==> src/rtl/gaplus_starctl.sv <==
// Starfield control: CPU-written shadow registers, committed to the generator once per
// frame on the VB falling edge, with optional per-layer speed ramping.
module gaplus_starctl #(
  parameter int RAMP_FRAMES = 4
) (
  input  logic       VCLK,
  input  logic       RESET,
  input  logic       WE,
  input  logic [1:0] AD,
  input  logic [7:0] DI,
  input  logic       VB,
  output logic [4:0] C1,
  output logic [4:0] C2,
  output logic [4:0] C3,
  output logic       STAR_EN,
  output logic [7:0] FRAME,
  output logic       BUSY
);

  localparam logic [3:0] RF_LAST = (RAMP_FRAMES == 0) ? 4'd0 : 4'(RAMP_FRAMES - 1);

  logic [4:0] s1, s2, s3;
  logic [4:0] t1, t2, t3;
  logic [1:0] ctl;
  logic [3:0] rcnt;
  logic       vb_d;

  logic       commit;
  logic       bypass;
  logic       step_now;
  logic [4:0] c1_n, c2_n, c3_n;
  logic       busy_n;
  logic [3:0] rcnt_n;

  // One unit of movement toward the target: a change of [4:3] must pass through magnitude 0.
  function automatic logic [4:0] ramp_step(input logic [4:0] a, input logic [4:0] t);
    logic [4:0] r;
    r = a;
    if (a != t) begin
      if (a[4:3] == t[4:3]) begin
        if (a[2:0] < t[2:0]) r[2:0] = a[2:0] + 3'd1;
        else                 r[2:0] = a[2:0] - 3'd1;
      end else if (a[2:0] != 3'd0) begin
        r[2:0] = a[2:0] - 3'd1;
      end else begin
        r[4:3] = t[4:3];
      end
    end
    return r;
  endfunction

  always_comb begin
    commit   = vb_d && !VB;
    bypass   = ctl[1] || (RAMP_FRAMES == 0);
    step_now = (rcnt == RF_LAST);
    c1_n     = C1;
    c2_n     = C2;
    c3_n     = C3;
    if (bypass) begin
      c1_n = s1;
      c2_n = s2;
      c3_n = s3;
    end else if (step_now) begin
      c1_n = ramp_step(C1, s1);
      c2_n = ramp_step(C2, s2);
      c3_n = ramp_step(C3, s3);
    end
    busy_n = (c1_n != s1) || (c2_n != s2) || (c3_n != s3);
    // Idle keeps the counter parked so a fresh change gets a full interval.
    if (bypass || !busy_n || step_now) rcnt_n = 4'd0;
    else                               rcnt_n = rcnt + 4'd1;
  end

  always_ff @(posedge VCLK) begin
    if (RESET) begin
      s1      <= '0;
      s2      <= '0;
      s3      <= '0;
      ctl     <= '0;
      t1      <= '0;
      t2      <= '0;
      t3      <= '0;
      C1      <= '0;
      C2      <= '0;
      C3      <= '0;
      STAR_EN <= 1'b0;
      FRAME   <= '0;
      BUSY    <= 1'b0;
      rcnt    <= '0;
      vb_d    <= 1'b0;
    end else begin
      vb_d <= VB;
      if (WE) begin
        case (AD)
          2'd0:    s1  <= DI[4:0];
          2'd1:    s2  <= DI[4:0];
          2'd2:    s3  <= DI[4:0];
          default: ctl <= DI[1:0];
        endcase
      end
      // Shadows are read before this edge's write lands, so a same-cycle write waits a frame.
      if (commit) begin
        FRAME   <= FRAME + 8'd1;
        STAR_EN <= ctl[0];
        t1      <= s1;
        t2      <= s2;
        t3      <= s3;
        C1      <= c1_n;
        C2      <= c2_n;
        C3      <= c3_n;
        BUSY    <= busy_n;
        rcnt    <= rcnt_n;
      end
    end
  end

endmodule

==> config.mk <==
export PLATFORM = ihp-sg13g2
export DESIGN_NAME = gaplus_starctl
export DESIGN_NICKNAME = d
export VERILOG_FILES = /design/src/rtl/gaplus_starctl.sv
export SDC_FILE = /design/constraint.sdc
export NUM_CORES = 1
export LEC_CHECK = 0
export ABC_AREA = 1
export BUFFER_PORTS_ARGS = -buffer_cell sg13g2_buf_2
export CAP_MARGIN = 20
export CORE_MARGIN = 30
export CORE_UTILIZATION = 40
export CTS_CLUSTER_DIAMETER = 40
export DETAILED_ROUTE_END_ITERATION = 8
export HOLD_SLACK_MARGIN = 0.03
export SLEW_MARGIN = 20
export SYNTH_ARGS = -nofsm -noshare
export SYNTH_HDL_FRONTEND = slang
export SYNTH_SLANG_ARGS = --single-unit
==> constraint.sdc <==
create_clock -name VCLK -period 3.39 [get_ports VCLK]
set_input_delay 0.1695 -clock VCLK [delete_from_list [all_inputs] [get_ports VCLK]]
set_output_delay 0.1695 -clock VCLK [all_outputs]
set_load 0.05 [all_outputs]
==> results of run 1 <==
[area by class of cell]
type,count,area (um^2)
clock buffer,9,131
clock inverter,1,5.44
fill,866,6940
inverter,56,310
multi-input combinational,321,2760
sequential,47,2300
tie,47,341
timing repair buffer,52,441
[worst max-delay path by stage]
| stage | end | cells after the start | slack, ns | start |
|---|---|---|---|---|
| 2_1_floorplan | BUSY$_SDFFE_PP0P_ | 17 | 1.88 | C2[2]$_SDFFE_PP0P_ |
| 3_3_place_gp | BUSY$_SDFFE_PP0P_ | 16 | 1.71 | rcnt[0]$_SDFFE_PP0P_ |
| 3_5_place_dp | rcnt[3]$_SDFFE_PP0P_ | 16 | 1.68 | rcnt[0]$_SDFFE_PP0P_ |
| 4_1_cts | rcnt[3]$_SDFFE_PP0P_ | 16 | 1.67 | rcnt[0]$_SDFFE_PP0P_ |
| 5_1_grt | rcnt[3]$_SDFFE_PP0P_ | 16 | 1.46 | rcnt[0]$_SDFFE_PP0P_ |
| 6_report | BUSY$_SDFFE_PP0P_ | 16 | 1.68 | rcnt[0]$_SDFFE_PP0P_ |
[registers in the layout, indices dropped and copies added, names as in the netlist]
name	cells
s3	5
FRAME	8
s1	5
C3	5
STAR_EN	1
rcnt	4
s2	5
C2	5
vb_d	1
BUSY	1
C1	5
ctl	2
[cell families (layout without fill, tap and decap cells)]
| logic type | Yosys count | in the layout | share of synthesized area |
|---|---|---|---|
| simple gates | 218 | 218 | 0.318 |
| compound gates | 91 | 91 | 0.155 |
| buf+inv | 68 | 118 | 0.0730 |
| flops | 47 | 47 | 0.421 |
| xor+xnor | 12 | 12 | 0.0319 |
| other cells | 1 | 47 | 0.00133 |
[stage by stage]
step | power (uW) | worst slack, ns | utilization
3_5_place_dp | 924 | 1.68 | 0.465
3_3_place_gp | 921 | 1.71 | 0.465
4_1_cts | 1140 | 1.67 | 0.475
5_1_grt | 1180 | 1.46 | 0.475
2_1_floorplan | 887 | 1.88 | -
6_report | 1130 | 1.68 | 0.475
[layout by cell type, fill, tap and decap left out, drive strengths merged]
cell / netlist / final
a22oi: 3 / 3
tiehi: 1 / 47
dfrbpq: 47 / 47
nor2b: 6 / 6
nand4: 1 / 1
a21oi: 51 / 51
xor2: 5 / 5
buf: 12 / 61
nor2: 56 / 56
nand2b: 5 / 5
o21ai: 34 / 34
nor3: 16 / 16
a21o: 3 / 3
nand2: 108 / 108
nand3b: 2 / 2
inv: 56 / 57
nand3: 24 / 24
xnor2: 7 / 7
[power by group through the flow]
| stage | Combinational [uW] | Sequential (uW) | Clock, uW |
|---|---|---|---|
| floorplan | 89.3 | 798 | 0 |
| global placement | 129 | 791 | 0 |
| detailed placement | 132 | 792 | 0 |
| CTS | 132 | 781 | 229 |
| global route | 151 | 782 | 251 |
| finish | 134 | 782 | 219 |
[critical path, delay by kind of cell (launching register included)]
kind                   cells  cell delay, ns
buffers and inverters      2            0.28
AND/OR/NAND/NOR           14            1.11
flip-flops                 1            0.22
[layer usage]
layer | GRT usage | vias to the layer above | part of all wire
Metal5 | 0 | - | 0.0017
Metal3 | 0.0763 | 39 | 0.44
Metal2 | 0.117 | 1208 | 0.53
Metal1 | - | 1581 | -
Metal4 | 0 | 2 | 0.023
==> run summary, run 1 <==
Core area -> 13,200 um^2
Fin area -> 6290 um^2
Lkg Pwr -> 0.443 uW
Worst stage delay on the critical path -> 0.22 ns
Area Growth Syn to Fin -> 15.0%
WL Metal2 -> 5.64 mm
Worst hold margin -> 0.0943 ns
Count leader, synth -> nand2_1
Total Routed Length -> 10.6 mm
Pins Over Slew Limit -> 0
Worst Hold Class -> input port to flip-flop
RSZ-0062 raised after global routing -> false
Placed cell count -> 523
Die X -> 177 um
CTS Hold Buffers Added -> 0
Max Fanout on Critical Path -> 7
CP Launch Type -> flip-flop
DR vias -> 2,830
Sequential cell fraction of total power -> 0.689
PortBufs -> 35
Critical path class -> flip-flop to flip-flop
CP endpoint kind -> flip-flop
Final Wtd Congestion -> 0.489
Final #Nets -> 548
Synth Area per Inst -> 12.5 um^2
Overall Global Routing Usage -> 0.0472
ANT cells -> 0
Slew at the pin closest to its max-slew limit -> 0.336 ns
TritonCTS Buffers -> 9
Cell Area, Synth -> 5470 um^2
Hold Fails Final Rpt -> 0
Crit-path most repeated cell -> nand2_1
DR WL Metal3 -> 4.66 mm
Vias per cell -> 5.31
Crit path max-delay cell type -> dfrbpq_1
Slew margin rel. -> 0.866
Max_cap viols -> 0
Routed length per instance -> 19.8 um
Cell count after synthesis -> 437
Row cnt -> 30
Arr. time, crit path -> 1.82 ns
Vias in the first global route -> 2,923
Clk_skew -> 0.00433 ns
TNS Setup -> 0 ns
Clock Sinks -> 47
Final HPWL from detailed placement -> 8.52 mm
First-pass DRT Iterations -> 4
R2R cell count -> 16
Psw -> 223 uW
Metal4 wire len -> 240 um
Setup Fix Bufs, Post-CTS -> 0
Clock Latency Late Sink -> 0.23 ns
Share of cells above drive strength 1 -> 0.111
Commonest cells post-synth -> 104 x nand2_1, 53 x inv_1, 51 x nor2_1
Yosys warns -> 1
Combinational power share -> 0.118
Max-fanout violation count -> 0
Iteration-0 DRC Markers -> 150
Pin count of the biggest net entering global routing -> 9
CTS tree -> done
WP data required -> 3.50 ns
Synth unique cells -> 24
Vert. Die Dim -> 177 um
DRC viols -> 0
Initial Util -> 0.413
Int Pwr -> 911 uW
I/O pin count -> 39
Cell area after placement -> 6150 um^2
Switch share -> 0.196
Beginning of the worst hold path -> VB
Worst hold endpoint -> vb_d$_SDFF_PP0_
Htree depth -> 3
DRT antenna net count -> 0
Tcrit/Tclk final -> 0.505
Clk pwr share -> 0.193
Cells along the critical path -> nand2_2, nor3_2, buf_1, inv_2, nor2_2, nor2_1, nor2_2, nand2_2, nand2_1, nand2_1, nand2_1, nand2_1, nor3_2, nand2_2, nor2_2, nor3_1
VDD IR-drop max -> 2380 uV
Number of well taps -> 0
Worst reg2reg path endpoint -> BUSY$_SDFFE_PP0P_
Power Dens Cells -> 180 nW/um^2
First-pass GRT wire length -> 17.2 mm
Register bit total from synthesis -> 47
Top cells by area, synth -> dfrbpq_1 42%, nand2_1 14%, a21oi_1 8.3%
Sequential share of the synthesized area -> 0.421
FMAX -> 0.584 GHz
Clock period minus worst slack -> 1.71 ns
Die footprint -> 31,300 um^2
R2R Setup Slk -> 1.68 ns
Max Root-Sink Buffers -> 2
CTS resizes -> 0
Worst Hold Depth -> 3
Final setup fails -> 0
Clock root cell -> buf_4
Ys flop type -> dfrbpq_1
Initial antenna violation count -> 0
Share of the synthesized area in the top cell type -> 0.421
Synth area leader -> dfrbpq_1
Worst R2R Start -> rcnt[0]$_SDFFE_PP0P_
Status -> finished clean
Clock Pin Slew Worst Setup and Hold Paths -> 0.04 ns
Overflow after GRT -> 0
Layout Cells excl Fill -> 533
Power figures use the tool's default switching activity.
==> run 2, diff against run 1 <==
--- a/config.mk
+++ b/config.mk
@@ -5,7 +5,7 @@
 export SDC_FILE = /design/constraint.sdc
 export NUM_CORES = 1
 export LEC_CHECK = 0
-export ABC_AREA = 1
+export ABC_AREA = 0
 export BUFFER_PORTS_ARGS = -buffer_cell sg13g2_buf_2
 export CAP_MARGIN = 20
 export CORE_MARGIN = 30
==> constraint.sdc (replaced) <==
create_clock -name VCLK -period 1.7 [get_ports VCLK]
set_input_delay 0.085 -clock VCLK [delete_from_list [all_inputs] [get_ports VCLK]]
set_output_delay 0.085 -clock VCLK [all_outputs]
set_load 0.05 [all_outputs]
==> run summary, run 2 <==
Count leader, synth -> dfrbpq_1
I/O pin count -> 39 (unchanged)
Number of well taps -> 0 (unchanged)
Overall Global Routing Usage -> 0.0526 (+0.00540)
Register bit total from synthesis -> 47 (unchanged)
Total Routed Length -> 13.4 mm (+27%)
Arr. time, crit path -> 1.75 ns (-0.07 ns)
ANT cells -> 0 (unchanged)
CP Launch Type -> flip-flop
Synth Area per Inst -> 14.5 um^2 (+16%)
FMAX -> 0.606 GHz (+3.7%)
Clock Sinks -> 47 (unchanged)
Routed length per instance -> 23.3 um (+18%)
Hold Fails Final Rpt -> 0 (unchanged)
Top cells by area, synth -> dfrbpq_1 36%, mux2_1 5.1%, a21oi_1 5.0%
Initial antenna violation count -> 0 (unchanged)
Cell count after synthesis -> 438 (+0.23%)
Clk_skew -> 0.0106 ns (+0.00628 ns)
Pins Over Slew Limit -> 0 (unchanged)
PortBufs -> 35 (unchanged)
CTS tree -> done
Most frequent cells in the layout -> 67 x buf_1, 47 x tiehi, 45 x buf_2, 39 x dfrbpq_1, 38 x nand2_1
VDD IR-drop max -> 3470 uV (+46%)
DRT antenna net count -> 0 (unchanged)
Commonest cells post-synth -> 47 x dfrbpq_1, 39 x nand2_1, 35 x a21oi_1
DR vias -> 3,408 (+20%)
Post-layout util -> 0.471 (-0.00401)
Max Used Layer -> Metal4
Final Wtd Congestion -> 0.521 (+6.4%)
Vias per cell -> 5.95 (+12%)
Slew at the pin closest to its max-slew limit -> 0.305 ns (-0.0314 ns)
Clock period minus worst slack -> 1.65 ns (-0.0611 ns)
Largest register by flop count -> FRAME
Synth area leader -> dfrbpq_1
Ys flop type -> dfrbpq_1
Power Dens Cells -> 313 nW/um^2 (+73%)
Yosys warns -> 1 (unchanged)
Vert. Die Dim -> 186 um (+5.2%)
Clock Pin Slew Worst Setup and Hold Paths -> 0.06 ns (+0.02 ns)
Max-fanout violation count -> 0 (unchanged)
First-pass GRT wire length -> 20.8 mm (+21%)
Lkg Pwr -> 0.546 uW (+23%)
Overflow after GRT -> 0 (unchanged)
Die footprint -> 34,600 um^2 (+11%)
RSZ-0062 raised after global routing -> true
Final #Nets -> 582 (+6.2%)
Max Fanout on Critical Path -> 5 (-2)
Pin count of the biggest net entering global routing -> 9 (unchanged)
Cell Area, Synth -> 6350 um^2 (+16%)
Share of cells above drive strength 1 -> 0.145 (+0.0342)
Metal4 wire len -> 741 um (+210%)
Worst Hold Class -> input port to flip-flop
Tcrit/Tclk final -> 0.971 (+0.466)
First-pass DRT Iterations -> 6 (+2)
Synth unique cells -> 36 (+50%)
Slew margin rel. -> 0.878 (+0.0125)
Share of the synthesized area in the top cell type -> 0.362 (-0.0588)
Final setup fails -> 0 (unchanged)
Cell area after placement -> 7070 um^2 (+15%)
Die X -> 186 um (+5.2%)
Core area -> 15,700 um^2 (+19%)
Row cnt -> 33 (+10%)
Area Growth Syn to Fin -> 16.4%
Htree depth -> 3 (unchanged)
WL Metal2 -> 6.53 mm (+16%)
DRC viols -> 0 (unchanged)
DR WL Metal3 -> 6.09 mm (+31%)
CP endpoint kind -> flip-flop
Worst hold margin -> 0.0507 ns (-0.0436 ns)
Critical path class -> flip-flop to flip-flop
Status -> finished clean
Vias in the first global route -> 3,305 (+13%)
WP data required -> 1.80 ns (-1.70 ns)
Clock root cell -> buf_4
Max_cap viols -> 0 (unchanged)
Sequential share of the synthesized area -> 0.362 (-0.0588)
Iteration-0 DRC Markers -> 164 (+9.3%)
Max Root-Sink Buffers -> 2 (unchanged)
Fin area -> 7400 um^2 (+18%)
Number of flip-flops in the largest register -> 8 (unchanged)
Final HPWL from detailed placement -> 10.5 mm (+24%)
TritonCTS Buffers -> 9 (unchanged)
Clock Latency Late Sink -> 0.24 ns (about the same)
Most common cell after layout, fill and taps aside -> buf_1
Initial Util -> 0.405 (-0.00826)
==> run 2: cell type report <==
type | instances | area, um^2
Clock inverter | 1 | 5.44
Inverter | 17 | 92.5
Timing Repair Buffer | 111 | 938
Fill cell | 959 | 8290
Multi-Input combinational cell | 335 | 3530
Clock buffer | 15 | 174
Sequential cell | 47 | 2320
Tie cell | 47 | 341
==> run 2: worst paths after layout <==
kind	start	end	slack, ns	depth (start not counted)
max	C1[0]$_SDFFE_PP0P_	rcnt[1]$_SDFFE_PP0P_	0.05	11
min	DI[1]	s1[1]$_SDFFE_PP0P_	0.05	3
max reg2reg	C1[0]$_SDFFE_PP0P_	rcnt[1]$_SDFFE_PP0P_	0.05	11
min reg2reg	ctl[0]$_SDFFE_PP0P_	STAR_EN$_SDFFE_PP0P_	0.29	2
==> run 2: per-layer routing <==
| layer | vias up | global-route usage |
|---|---|---|
| Metal3 | 146 | 0.0856 |
| Metal5 | - | 0 |
| Metal2 | 1502 | 0.129 |
| Metal4 | 0 | 0 |
| Metal1 | 1760 | - |
==> run 2: worst max-delay path: stages (launching register included) <==
cell and delay, ns:
dfrbpq_2 0.21, buf_1 0.07, buf_1 0.10, xor2_1 0.12, a22oi_1 0.10, o21ai_1 0.06, a221oi_1 0.23, mux2_1 0.22
and4_1 0.10, and4_1 0.10, buf_8 0.09, nor4_2 0.12
==> run 2: repair_timing <==
| item | 4_1_cts | 5_1_grt |
|---|---|---|
| endpoints found under the hold margin | 3 | 1 |
| gates resized for setup | 0 | 17 |
| setup buffers | 0 | 5 |
| endpoints found under the setup margin | 0 | 5 |
| hold buffers | 2 | 1 |
==> run 2: cell families (layout without fill, tap and decap cells) <==
logic type,after synthesis,in the layout,synth area share
AOI/OAI and AO/OA,90,90,0.142
DFF,47,47,0.362
buffers and inverters,55,144,0.0877
xor gates and xnor gates,27,27,0.0617
muxes,18,18,0.0514
other,1,47,0.00114
and+or+nand+nor,200,200,0.294
==> run 2: metrics by stage <==
step / power (uW) / worst slack (ns) / setup TNS [ns] / cells
finish: 2310 / 0.0491 / 0 / 573
global route: 2390 / -0.0348 / -0.123 / 573
CTS: 2310 / 0.0448 / 0 / 567
detailed placement: 1800 / 0.0675 / 0 / 549
global placement: 1800 / 0.0699 / 0 / 549
floorplan: 1750 / 0.00143 / 0 / 484
==> run 2: power by group <==
group | internal, uW | total [uW] | switching, uW
Combinational | 113 | 267 | 154
Sequential | 1520 | 1530 | 13.9
Clock | 237 | 515 | 278
Total | 1870 | 2310 | 446
